This design was run with a modified .lib file in place of the original IHP SG13G2 PDK's. Gate delays, capacitances and power were changed (see the excerpt below), so these are not the results of the original IHP SG13G2. The PDK's .lef, .gds and wire RC files are unchanged.

## src/rtl/reg_bank_if.sv

```systemverilog
// Bus bundle for reg_bank: write strobe/op/address/data, read addresses,
// registered read data and sticky overflow flag. master drives, slave is the bank.
interface reg_bank_if #(
  parameter int WIDTH = 4,
  parameter int NREGS = 4
);
  localparam int AW = $clog2(NREGS);

  logic [WIDTH-1:0] DBUS;
  logic             Wn;
  logic [1:0]       Op;
  logic [AW-1:0]    WAddr;
  logic [AW-1:0]    RAddrA;
  logic [AW-1:0]    RAddrB;
  logic [WIDTH-1:0] QA;
  logic [WIDTH-1:0] QB;
  logic             Ovf;

  modport master (
    output DBUS, Wn, Op, WAddr, RAddrA, RAddrB,
    input  QA, QB, Ovf
  );

  modport slave (
    input  DBUS, Wn, Op, WAddr, RAddrA, RAddrB,
    output QA, QB, Ovf
  );
endinterface

```

## src/rtl/reg_bank.sv

```systemverilog
// NREGS x WIDTH register bank: one write port (LOAD/MOVE/INC/CLR, Wn active low),
// two write-first registered read ports QA/QB, sticky INC-wrap flag Ovf.
module reg_bank #(
  parameter int WIDTH = 4,
  parameter int NREGS = 4
) (
  input logic      Clock,
  input logic      Resetn,
  reg_bank_if.slave bus
);
  localparam int AW = $clog2(NREGS);
  localparam logic [AW:0] NR = (AW+1)'(NREGS);

  localparam logic [1:0] OP_LOAD = 2'b00;
  localparam logic [1:0] OP_MOVE = 2'b01;
  localparam logic [1:0] OP_INC  = 2'b10;
  localparam logic [1:0] OP_CLR  = 2'b11;

  logic [WIDTH-1:0] regs [NREGS];
  logic [WIDTH-1:0] nxt  [NREGS];

  logic             wa_ok;
  logic             ra_ok;
  logic [WIDTH-1:0] cur;
  logic [WIDTH-1:0] src;
  logic             wr_en;
  logic [WIDTH-1:0] wr_data;
  logic             ovf_set;
  logic [WIDTH-1:0] rda;
  logic [WIDTH-1:0] rdb;

  assign wa_ok = {1'b0, bus.WAddr} < NR;
  assign ra_ok = {1'b0, bus.RAddrA} < NR;

  always_comb begin
    cur = '0;
    src = '0;
    for (int i = 0; i < NREGS; i++) begin
      if (bus.WAddr == AW'(i))  cur = regs[i];
      if (bus.RAddrA == AW'(i)) src = regs[i];
    end
  end

  always_comb begin
    wr_en   = 1'b0;
    wr_data = '0;
    ovf_set = 1'b0;
    if (!bus.Wn && wa_ok) begin
      unique case (1'b1)
        bus.Op == OP_LOAD: begin
          wr_en   = 1'b1;
          wr_data = bus.DBUS;
        end
        bus.Op == OP_MOVE: begin
          // invalid source suppresses the write entirely
          wr_en   = ra_ok;
          wr_data = src;
        end
        bus.Op == OP_INC: begin
          wr_en   = 1'b1;
          wr_data = cur + WIDTH'(1);
          ovf_set = &cur;
        end
        bus.Op == OP_CLR: begin
          wr_en   = 1'b1;
          wr_data = '0;
        end
        default: ;
      endcase
    end
  end

  // post-write view feeds the read ports (write-first)
  always_comb begin
    rda = '0;
    rdb = '0;
    for (int i = 0; i < NREGS; i++) begin
      if (wr_en && bus.WAddr == AW'(i)) nxt[i] = wr_data;
      else                              nxt[i] = regs[i];
    end
    for (int i = 0; i < NREGS; i++) begin
      if (bus.RAddrA == AW'(i)) rda = nxt[i];
      if (bus.RAddrB == AW'(i)) rdb = nxt[i];
    end
  end

  always_ff @(posedge Clock or negedge Resetn) begin
    if (!Resetn) begin
      for (int i = 0; i < NREGS; i++) regs[i] <= '0;
      bus.QA  <= '0;
      bus.QB  <= '0;
      bus.Ovf <= 1'b0;
    end else begin
      for (int i = 0; i < NREGS; i++) regs[i] <= nxt[i];
      bus.QA <= rda;
      bus.QB <= rdb;
      if (ovf_set) bus.Ovf <= 1'b1;
    end
  end
endmodule
```

## src/flat_wrapper.sv

```systemverilog
// flat-port wrapper written by rule: the top's interface ports become plain ports
module reg_bank_flat 
#(
  parameter int WIDTH = 4,
  parameter int NREGS = 4
)
  (Clock, Resetn, bus_DBUS, bus_Wn, bus_Op, bus_WAddr, bus_RAddrA, bus_RAddrB, bus_QA, bus_QB, bus_Ovf);
  reg_bank_if #(.WIDTH(WIDTH), .NREGS(NREGS)) bus_i ();
  input logic Clock;
  input logic Resetn;
  input wire logic [$bits(bus_i.DBUS)-1:0] bus_DBUS;
  input wire logic [$bits(bus_i.Wn)-1:0] bus_Wn;
  input wire logic [$bits(bus_i.Op)-1:0] bus_Op;
  input wire logic [$bits(bus_i.WAddr)-1:0] bus_WAddr;
  input wire logic [$bits(bus_i.RAddrA)-1:0] bus_RAddrA;
  input wire logic [$bits(bus_i.RAddrB)-1:0] bus_RAddrB;
  output wire logic [$bits(bus_i.QA)-1:0] bus_QA;
  output wire logic [$bits(bus_i.QB)-1:0] bus_QB;
  output wire logic [$bits(bus_i.Ovf)-1:0] bus_Ovf;
  assign bus_i.DBUS = bus_DBUS;
  assign bus_i.Wn = bus_Wn;
  assign bus_i.Op = bus_Op;
  assign bus_i.WAddr = bus_WAddr;
  assign bus_i.RAddrA = bus_RAddrA;
  assign bus_i.RAddrB = bus_RAddrB;
  assign bus_QA = bus_i.QA;
  assign bus_QB = bus_i.QB;
  assign bus_Ovf = bus_i.Ovf;
  reg_bank #(.WIDTH(WIDTH), .NREGS(NREGS)) u_core (.Clock(Clock), .Resetn(Resetn), .bus(bus_i));
endmodule
```

## config.mk

```make
export PLATFORM = ihp-sg13g2
export DESIGN_NAME = reg_bank_flat
export DESIGN_NICKNAME = d
export VERILOG_FILES = /design/src/rtl/reg_bank_if.sv /design/src/rtl/reg_bank.sv /design/src/flat_wrapper.sv
export SDC_FILE = /design/constraint.sdc
export NUM_CORES = 1
export LEC_CHECK = 0
export ABC_AREA = 1
export BUFFER_PORTS_ARGS = -buffer_cell sg13g2_buf_4
export CAP_MARGIN = 30
export CORE_MARGIN = 30
export CORE_UTILIZATION = 25
export CTS_BUF_LIST = sg13g2_buf_4 sg13g2_buf_8 sg13g2_buf_16
export CTS_CLUSTER_SIZE = 4
export DETAILED_ROUTE_END_ITERATION = 10
export LIB_FILES = /design/modified/sg13g2_stdcell_typ_1p20V_25C.lib
export PLACE_DENSITY = 0.38
export SLEW_MARGIN = 20
export SYNTH_ARGS = -nofsm -noshare
export SYNTH_HDL_FRONTEND = slang
export SYNTH_SLANG_ARGS = --single-unit
```

## constraint.sdc

```tcl
create_clock -name Clock -period 2.65 [get_ports Clock]
set_clock_uncertainty 0.1 [all_clocks]
set_input_delay 0.1325 -clock Clock [delete_from_list [all_inputs] [get_ports Clock]]
set_output_delay 0.1325 -clock Clock [all_outputs]
set_load 0.05 [all_outputs]
```

## ihp-sg13g2_excerpts/config.mk

```make
# Excerpt of ihp-sg13g2/config.mk
# A value set with ?= is a default, which the design's own settings replace.
export DONT_USE_CELLS += \
sg13g2_lgcp_1 \
sg13g2_sighold \
sg13g2_slgcp_1 \
sg13g2_dfrbp_2
export CORE_MARGIN ?= 17.5
export PLACE_DENSITY ?= 0.65
export MIN_ROUTING_LAYER    ?= Metal2
export MAX_ROUTING_LAYER    ?= Metal5
```

## ihp-sg13g2_excerpts/tech.lef

```lef
# Excerpt of ihp-sg13g2/lef/sg13g2_tech.lef
LAYER Metal2
  TYPE ROUTING ;
  DIRECTION VERTICAL ;
  PITCH 0.48 ;
  WIDTH 0.20 ;
END Metal2
LAYER Metal3
  TYPE ROUTING ;
  DIRECTION HORIZONTAL ;
  PITCH 0.42 ;
  WIDTH 0.20 ;
END Metal3
LAYER Metal4
  TYPE ROUTING ;
  DIRECTION VERTICAL ;
  PITCH 0.48 ;
  WIDTH 0.20 ;
END Metal4
LAYER Metal5
  TYPE ROUTING ;
  DIRECTION HORIZONTAL ;
  PITCH 0.42 ;
  WIDTH 0.20 ;
END Metal5
# Excerpt of ihp-sg13g2/lef/sg13g2_stdcell.lef
SITE CoreSite
  CLASS CORE ;
  SIZE 0.48 BY 3.78 ;
END CoreSite
```

## ihp-sg13g2_excerpts/setRC.tcl

```tcl
# Excerpt of ihp-sg13g2/setRC.tcl
# Resistance in kohm and capacitance in pF, per um of wire. Final timing uses extracted values instead.
set_layer_rc -layer Metal2 -resistance 2.53519E-03 -capacitance 1.69121E-04
set_layer_rc -layer Metal3 -resistance 1.54329E-03 -capacitance 1.82832E-04
set_layer_rc -layer Metal4 -resistance 6.31424E-04 -capacitance 1.66454E-04
set_layer_rc -layer Metal5 -resistance 6.84051E-04 -capacitance 8.57431E-05
set_wire_rc -signal -resistance 2.07259E-03 -capacitance 1.73072E-04
set_wire_rc -clock -resistance 2.48603E-03 -capacitance 1.44812E-04
```

## ihp-sg13g2_excerpts/modified/cells.lib

```liberty
/* modified .lib: these are not the original PDK's values */
/* Excerpt of the modified library that the flow read. It holds, for a selection of cell families,
   the type with the most total area after synthesis. It also covers part of the worst setup path
   after layout. Some of that path's arcs have their delay table, with only the index points near
   the path's slews and loads. Further tables are examples, with their first few index points only.
   Other cells, attributes and tables are omitted. */
/* /design/modified/sg13g2_stdcell_typ_1p20V_25C.lib (modified) */
library (sg13g2_stdcell_typ_1p20V_25C) {
  delay_model : table_lookup;
  capacitive_load_unit (1,pf);
  leakage_power_unit : "1pW";
  time_unit : "1ns";
  voltage_unit : "1V";
  input_threshold_pct_fall : 50;
  input_threshold_pct_rise : 50;
  nom_voltage : 1.2;
  output_threshold_pct_fall : 50;
  output_threshold_pct_rise : 50;
  slew_lower_threshold_pct_fall : 20;
  slew_lower_threshold_pct_rise : 20;
  slew_upper_threshold_pct_fall : 80;
  slew_upper_threshold_pct_rise : 80;
  power_lut_template (POWER_7x7ds1) {
    variable_1 : input_transition_time;
    variable_2 : total_output_net_capacitance;
  }
  lu_table_template (TIMING_DELAY_7x7ds1) {
    variable_1 : input_net_transition;
    variable_2 : total_output_net_capacitance;
  }
  power_lut_template (passive_POWER_7x1ds1) {
    variable_1 : input_transition_time;
  }
  cell (sg13g2_and2_1) {
    area : 9.072;
    cell_leakage_power : 156.875;
    pin (X) {
      direction : "output";
      function : "(A*B)";
      timing () {
        related_pin : "A";
        timing_sense : positive_unate;
        timing_type : combinational;
        cell_rise (TIMING_DELAY_7x7ds1) {
          index_1 ("0.0186, 0.0966, 0.174");
          index_2 ("0.001, 0.0234, 0.039");
          values ( \
            "0.0676235, 0.137784, 0.182361", \
            "0.100457, 0.17161, 0.216109", \
            "0.122003, 0.193999, 0.238729" \
          );
        }
      }
    }
    pin (A) {
      direction : "input";
      capacitance : 0.00183064;
    }
    pin (B) {
      direction : "input";
      capacitance : 0.00182601;
    }
  }
  cell (sg13g2_buf_16) {
    area : 45.36;
    cell_leakage_power : 1523.93;
    pin (X) {
      direction : "output";
      function : "A";
      timing () {
        related_pin : "A";
        timing_sense : positive_unate;
        timing_type : combinational;
        cell_rise (TIMING_DELAY_7x7ds1) {
          index_1 ("0.0186, 0.0966, 0.174");
          index_2 ("0.001, 0.3744");
          values ( \
            "0.0470145, 0.109151", \
            "0.0786324, 0.141772", \
            "0.0991418, 0.163975" \
          );
        }
      }
    }
    pin (A) {
      direction : "input";
      capacitance : 0.0132989;
    }
  }
  cell (sg13g2_dfrbpq_1) {
    area : 48.9888;
    cell_leakage_power : 709.617;
    pin (Q) {
      direction : "output";
      function : "IQ";
      timing () {
        related_pin : "CLK";
        timing_sense : non_unate;
        timing_type : rising_edge;
        cell_fall (TIMING_DELAY_7x7ds1) {
          index_1 ("0.0186, 0.0966");
          index_2 ("0.001, 0.0234");
          values ( \
            "0.22217, 0.30113", \
            "0.276327, 0.355468" \
          );
        }
      }
    }
    pin (CLK) {
      direction : "input";
      capacitance : 0.00229883;
      internal_power () {
        rise_power (passive_POWER_7x1ds1) {
          index_1 ("0.0186, 0.0966, 0.174");
          values ( \
            "0.0161283, 0.0155643, 0.0156029" \
          );
        }
      }
    }
    pin (D) {
      direction : "input";
      capacitance : 0.00117828;
    }
    pin (RESET_B) {
      direction : "input";
      capacitance : 0.00422193;
    }
    ff (IQ,IQN) {
      clear : "RESET_B'";
      clocked_on : "CLK";
      next_state : "D";
    }
  }
  cell (sg13g2_inv_1) {
    area : 5.4432;
    cell_leakage_power : 49.1425;
    pin (Y) {
      direction : "output";
      function : "!(A)";
      internal_power () {
        related_pin : "A";
        rise_power (POWER_7x7ds1) {
          index_1 ("0.0186, 0.0966");
          index_2 ("0.001, 0.0234");
          values ( \
            "0.0020498, 0.00263592", \
            "0.00204919, 0.00230965" \
          );
        }
      }
    }
    pin (A) {
      direction : "input";
      capacitance : 0.00229396;
    }
  }
  cell (sg13g2_inv_2) {
    area : 7.2576;
    pin (Y) {
      direction : "output";
      function : "!(A)";
      timing () {
        related_pin : "A";
        timing_sense : negative_unate;
        timing_type : combinational;
        cell_rise (TIMING_DELAY_7x7ds1) {
          index_1 ("0.0186, 0.0966, 0.174");
          index_2 ("0.001, 0.0468");
          values ( \
            "0.0191335, 0.0902032", \
            "0.0360199, 0.135586", \
            "0.0442194, 0.171312" \
          );
        }
      }
    }
    pin (A) {
      direction : "input";
      capacitance : 0.0045399;
    }
  }
  cell (sg13g2_nand3_1) {
    area : 9.072;
    cell_leakage_power : 97.647;
    pin (Y) {
      direction : "output";
      function : "!(A*B*C)";
      timing () {
        related_pin : "A";
        timing_sense : negative_unate;
        timing_type : combinational;
        cell_fall (TIMING_DELAY_7x7ds1) {
          index_1 ("0.0186, 0.0966, 0.174");
          index_2 ("0.001, 0.0234");
          values ( \
            "0.0412938, 0.169428", \
            "0.0652554, 0.204056", \
            "0.0804952, 0.237189" \
          );
        }
      }
      internal_power () {
        related_pin : "C";
        rise_power (POWER_7x7ds1) {
          index_1 ("0.0186, 0.0966, 0.174");
          index_2 ("0.001, 0.0234, 0.039");
          values ( \
            "0.00207225, 0.00208275, 0.00204785", \
            "0.00188518, 0.00198874, 0.00198363", \
            "0.00193795, 0.00193904, 0.00196705" \
          );
        }
      }
    }
    pin (A) {
      direction : "input";
      capacitance : 0.00227502;
    }
    pin (B) {
      direction : "input";
      capacitance : 0.0023775;
    }
    pin (C) {
      direction : "input";
      capacitance : 0.00235354;
    }
  }
  cell (sg13g2_nor2_1) {
    area : 7.2576;
    cell_leakage_power : 91.2159;
    pin (Y) {
      direction : "output";
      function : "!(A+B)";
      timing () {
        related_pin : "B";
        timing_sense : negative_unate;
        timing_type : combinational;
        cell_rise (TIMING_DELAY_7x7ds1) {
          index_1 ("0.0186, 0.0966");
          index_2 ("0.001, 0.0234, 0.039");
          values ( \
            "0.0428869, 0.20314, 0.312152", \
            "0.0705651, 0.245857, 0.354991" \
          );
        }
      }
    }
    pin (A) {
      direction : "input";
      capacitance : 0.00237173;
    }
    pin (B) {
      direction : "input";
      capacitance : 0.00227687;
    }
  }
  cell (sg13g2_o21ai_1) {
    area : 9.072;
    cell_leakage_power : 144.37;
    pin (Y) {
      direction : "output";
      function : "!((A1+A2)*B1)";
      timing () {
        related_pin : "A1";
        timing_sense : negative_unate;
        timing_type : combinational;
        cell_rise (TIMING_DELAY_7x7ds1) {
          index_1 ("0.0186, 0.0966, 0.174");
          index_2 ("0.001, 0.0234, 0.039");
          values ( \
            "0.0648363, 0.216918, 0.321054", \
            "0.0924879, 0.248351, 0.352762", \
            "0.110467, 0.275252, 0.380045" \
          );
        }
      }
    }
    pin (A1) {
      direction : "input";
      capacitance : 0.00262981;
    }
    pin (A2) {
      direction : "input";
      capacitance : 0.00260567;
    }
    pin (B1) {
      direction : "input";
      capacitance : 0.00250351;
    }
  }
  cell (sg13g2_or2_1) {
    area : 9.072;
    cell_leakage_power : 78.1286;
    pin (X) {
      direction : "output";
      function : "(A+B)";
      timing () {
        related_pin : "A";
        timing_sense : positive_unate;
        timing_type : combinational;
        cell_rise (TIMING_DELAY_7x7ds1) {
          index_1 ("0.0186, 0.0966, 0.174");
          index_2 ("0.001, 0.0234");
          values ( \
            "0.0670764, 0.145586", \
            "0.111301, 0.190433", \
            "0.139821, 0.219988" \
          );
        }
      }
    }
    pin (A) {
      direction : "input";
      capacitance : 0.00224656;
    }
    pin (B) {
      direction : "input";
      capacitance : 0.00209038;
    }
  }
}
```

# results with the modified .lib
# Word level (Yosys, flattened, before mapping)
# Cells that the tools add are included.
# W data, S select, Z words.
# classes
add_sub_neg,1
multipliers,0
n_div,0
magnitude_cmp,0
eq_ne,12
n_shift,0
muxes,26
n_bitwise,0
n_reduce_logical,10
# op_table
op,count
$mux W4,21
$eq A2 B2 Y1 const B,8
$pmux W4 S3,1
$eq A2 B1 Y1 const B,4
$logic_not A2 Y1,4
$add A4 B1 Y4 const B,1
$logic_and A1 B1 Y1,4
$mux W1,4
$reduce_and A4 Y1,1
$reduce_or A4 Y1,1
# word_totals
register_bits,25
latchBits,0
mem_bits_rw,0
mem_bits_ro,0
input_bits,15
mem_count,0

# Logic depth before layout (Yosys ltp)
# logic_depth
depth_word,13
ltp_mapped,16
ltp_nobuf,15

# Least setup slack after synthesis
# Ideal clock, no wire load.
# synth_timing
kind,flip-flop to flip-flop
start,register u_core.regs[8] (netlist bit)
end,"register, netlist name u_core.bus.QB[3]"
setup_ps,165
arrival_time_ps,851
t_required_ps,2385
path_slack_ps,1535
path_stages_with_launch,13
cell_sequence,dfrbpq_1 > nand3_1 > nand2_2 > inv_2 > nand2_2 > nand3_1 > nand2_1 > nand3_1 > nand3_1 > nand3_1 > nand2_1 > inv_1 > nand2_2
# synth_via
elab_chain_cells,11
elab_cells_between_ends,14
# synth_lines
element,line_no,rtl
from (decl),reg_bank.sv:19,logic [WIDTH-1:0] regs [NREGS];
$mux W4 * (3 in series),reg_bank.sv:39,if (bus.WAddr == AW'(i)) cur = regs[i];
$add A4 B1 Y4 *,reg_bank.sv:61,wr_data = cur + WIDTH'(1);
$pmux W4 S3 *,reg_bank.sv:49,unique case (1'b1)
$mux W4 *,reg_bank.sv:48,if (!bus.Wn && wa_ok) begin
$mux W4,reg_bank.sv:78,if (wr_en && bus.WAddr == AW'(i)) nxt[i] = wr_data;
$mux W4 (3 in series),reg_bank.sv:83,if (bus.RAddrB == AW'(i)) rdb = nxt[i];
$mux W4 *,reg_bank.sv:83,
named net u_core.rdb[3],reg_bank.sv:30,logic [WIDTH-1:0] rdb;
# Mark *: on every way through the listed nets, which the timed path passes. The rest lies on a longest branch.
# A chain may end at the register's enable or synchronous reset.

# Worst setup path in the final report
# layout_timing
start,register u_core.regs[13] (netlist bit)
end,"register, netlist name u_core.bus.QA[1]"
# layout_via
elab_chain_cells,12
elab_cells_between_ends,19
# layout_lines
element,line_no,rtl
$mux W4 (4 in series),reg_bank.sv:39,
$add A4 B1 Y4,reg_bank.sv:61,
$pmux W4 S3,reg_bank.sv:49,
$mux W4,reg_bank.sv:48,
$mux W4,reg_bank.sv:78,
$mux W4 (3 in series),reg_bank.sv:82,if (bus.RAddrA == AW'(i)) rda = nxt[i];
$mux W4 *,reg_bank.sv:82,
named net u_core.rda[1],reg_bank.sv:29,logic [WIDTH-1:0] rda;
# Marked as above.

# Cells and area after synthesis, for the excerpt's cell types
# synth_cells_by_type
lib_cell,count,total_area_um2
dfrbpq_1,25,1224.7
nand3_1,51,462.7
inv_1,37,201.4
o21ai_1,20,181.4
and2_1,12,108.9
buf_16,2,90.7
nor2_1,7,50.8
inv_2,5,36.3
or2_1,1,9.1
other types (9),88,809.2
total,248,3175.2

# Worst setup path after layout, arc by arc
# Extracted parasitics: loads include the wires, and delays are computed at the effective capacitance, not at the whole load.
# layout_path_start
kind,flip-flop to flip-flop
launch_clk_at_ns,0.1570
# layout_arcs
lib_cell,arc,edge_in_out,wire_delay_in_ns,in_slew_ns,fanout,load_pF,arc_delay_ns
dfrbpq_1,CLK to Q,rise to fall,0.0000,0.0413,3,0.0200,0.3049
nand3_1,C to Y,fall to rise,0.0004,0.0996,1,0.0036,0.0674
nand2_1,A to Y,rise to fall,0.0000,0.0469,2,0.0062,0.0581
nor2_1,B to Y,fall to rise,0.0000,0.0472,2,0.0097,0.1171
nand2_1,A to Y,rise to fall,0.0001,0.1187,1,0.0032,0.0640
nand3_1,B to Y,fall to rise,0.0000,0.0450,1,0.0040,0.0453
nand3_1,A to Y,rise to fall,0.0000,0.0451,1,0.0101,0.1030
inv_2,A to Y,fall to rise,0.0001,0.0996,4,0.0165,0.0704
nand2_1,A to Y,rise to fall,0.0001,0.0569,3,0.0104,0.0795
nand3_1,A to Y,fall to rise,0.0001,0.0850,1,0.0066,0.0617
nand4_1,B to Y,rise to fall,0.0001,0.0550,1,0.0055,0.1127
# layout_capture
arrival_time_ns,1.2421
t_required_ns,2.5150
path_slack_ns,1.2729

# results with the modified .lib
==> qor.csv <==
stage;metric;value;unit
clock_network;CTS tree;done;
detailed_routing;Iter 0 DRT Violations;58;
final_layout;nets;298;
final_layout;synth-to-layout area growth;12.06;%
detailed_routing;Pre-antenna DRT Iters;4;
sta;Max Slew Vio Count;0;
setup_path;Worst Path Required;2.52;ns
setup_path;Critical Path Start;u_core.regs[13];
placed_design;Final HPWL DP;6494;um
sta;final setup vio count;0;
synthesis;Yosys top cell area share;38.57;%
power_and_ir_drop;sequential power share;66.3;%
sta;setup TNS;0;ns
grt;antenna violations before repair;0;
grt;gr ovfl total;0;
grt;largest net degree at the start of global routing;9;
grt;vias in the first global route;1776;
synthesis;Yosys cell types;18;
final_layout;ratio of cells with drive above 1 in the final layout;18.66;%
job;max-cap viol count;0;
clock_network;CTS resizes;0;
power_and_ir_drop;Sw Share;20.53;%
synthesis;synth top area cells;dfrbpq_1, nand3_1, nand2_1, inv_1, o21ai_1;
detailed_routing;total number of vias;1670;
synthesis;Synth Net Count;263;
final_layout;final core occ;28.90;%
floorplan;row count;29;
power_and_ir_drop;Internal;0.001080;W
floorplan;Die Y;172.7;um
sta;Worst Tran Pin Value;0.2689;ns
clock_network;number of post-CTS setup repair buffers;0;
sta;period utilization;51.96;%
floorplan;Top Ports;24;
floorplan;DIE WIDTH;172.7;um
setup_path;Critical Path Start Type;flop;
synthesis;Yosys reg bits;25;
detailed_routing;DRC Markers;0;
grt;gr usage total;3.660;%
power_and_ir_drop;switching power;0.0002791;W
floorplan;Starting Density;25.79;%
synthesis;Synth area leader;dfrbpq_1;
power_and_ir_drop;Power Total;0.001360;W
status;outcome;finished clean;
sta;Min Clock Period, post-route;1.377;ns
clock_network;clk root buf;buf_4;
sta;RSZ-0062 raised after global routing;false;
power_and_ir_drop;Leakage;779.2;nW
final_layout;antenna fix cells;0;
power_and_ir_drop;Clk pwr share;12.1;%
clock_network;clock tree buffer depth;2;
setup_path;worst r2r src;u_core.regs[13];
hold_path;Hold Crit Class;input pin to asynchronous set/reset pin;
grt;first-pass GRT wire length;11850;um
floorplan;die area;29820;um^2
sta;Max-slew headroom;89.28;%
placed_design;Routability Congestion;0.4906;
sta;max-fanout violation count;0;
power_and_ir_drop;Pwr Density;382.1;nW/um^2
placed_design;# port buffers;23;
clock_network;Inserted Clock Buffers;5;
clock_network;clk sinks;25;
setup_path;Arr. time, crit path;1.24;ns
detailed_routing;Vias/cell;5.880;
sta;fmax;726.2;MHz
clock_network;H-tree Lvls;2;
floorplan;Core ar.;12310;um^2
setup_path;critical path peak fanout;4;
clock_network;Hold Buf Count CTS;0;
setup_path;Critical Path Sink Type;flop;
setup_path;crit path kind;flop to flop;
detailed_routing;Routed WL;7900;um
clock_network;Clock Pin Slew Worst Setup and Hold Paths;0.04;ns
synthesis;Cell Area, Synth;3175;um^2
synthesis;syn avg cell area;12.80;um^2
sta;Fin. Hold Viols;0;
synthesis;Synth Instances;248;
synthesis;post-synthesis sequential area ratio;38.57;%
floorplan;number of well taps;0;
synthesis;Ys Warns;1;
power_and_ir_drop;Max VDD drop;3.905;mV
clock_network;clock latency on the worst-skew pair;0.16;ns
power_and_ir_drop;Gate power share;21.6;%
detailed_routing;wire per inst;27.82;um
detailed_routing;Final ANT Viol Nets;0;
[per-stage QoR]
step / cells / hold slack [ns] / setup WS, ns / area, um^2
final: 284 / 0.09489 / 1.273 / 3558
after global routing: 284 / 0.08169 / 1.092 / 3558
after CTS: 284 / 0.09103 / 1.236 / 3558
after detailed placement: 276 / 0.2625 / 1.210 / 3469
after global placement: 276 / 0.2646 / 1.159 / 3469
after floorplan: 248 / 0.1722 / 1.535 / 3175
[registers in the layout, indices dropped and copies added (netlist names)]
signal / cells
u_core.bus.QB: 4
u_core.bus.Ovf: 1
u_core.bus.QA: 4
u_core.regs: 16
[cell usage after synthesis (all sizes together)]
| cell type | count |
|---|---|
| nand3 | 51 |
| and2 | 12 |
| inv | 44 |
| nand4 | 4 |
| nor3 | 2 |
| dfrbpq | 25 |
| o21ai | 20 |
| nor4 | 1 |
| nand2b | 10 |
| buf | 2 |
| nor2b | 2 |
| or2 | 1 |
| nand2 | 63 |
| nor2 | 11 |
[power groups by stage]
stage	clock (W)	sequential, W	combinational [W]
global placement	0	0.000912	0.000302
global route	0.000184	0.000908	0.000326
CTS	0.000168	0.000903	0.000298
finish	0.000164	0.000902	0.000294
floorplan	0	0.000947	0.000152
detailed placement	0	0.000910	0.000296
[cell type report]
type                            count  area [um^2]
Clock buffer                        5        72.58
Clock inverter                      3        16.33
Fill cell                         894         8754
Inverter                           44        306.6
Multi-Input combinational cell    177         1553
Sequential cell                    25         1225
Timing Repair Buffer               30        384.7
[layer usage]
metal / routed length, um / track usage, %
Metal5: 0 / 0
Metal4: 39 / 0
Metal3: 3766 / 6.522
Metal2: 4095 / 8.289
[path summary, 6_finish.rpt]
kind / to / slack [ns] / cells past startpoint
setup reg to reg: u_core.bus.QA[1] / 1.27 / 10
hold reg to reg: u_core.bus.Ovf / 0.33 / 1
max in group asynchronous: u_core.bus.Ovf / 1.93 / 3
min in group Clock: u_core.bus.Ovf / 0.15 / 3
setup / recovery: u_core.bus.QA[1] / 1.27 / 10
hold / removal: u_core.regs[8] / 0.09 / 1
[worst max-delay path, stage by stage (launching register included)]
cell and delay [ns]:
dfrbpq_1 0.30, nand3_1 0.07, nand2_1 0.06, nor2_1 0.12, nand2_1 0.06, nand3_1 0.05
nand3_1 0.10, inv_2 0.07, nand2_1 0.08, nand3_1 0.06, nand4_1 0.11
[cells by family after synthesis]
| logic type | synth area share [%] |
|---|---|
| compound gates | 5.714 |
| buf+inv | 12.51 |
| flops | 38.57 |
| simple gates | 43.20 |
[placed cells by master (no fill, tap or decap), drive strengths merged]
cell type	netlist	routed
o21ai	20	20
or2	1	1
nor4	1	1
nor3	2	2
nand3	51	51
and2	12	12
dfrbpq	25	25
nor2b	2	2
buf	2	35
nand2b	10	10
nor2	11	11
inv	44	47
nand2	63	63
nand4	4	4
Power figures use the tool's default switching activity.
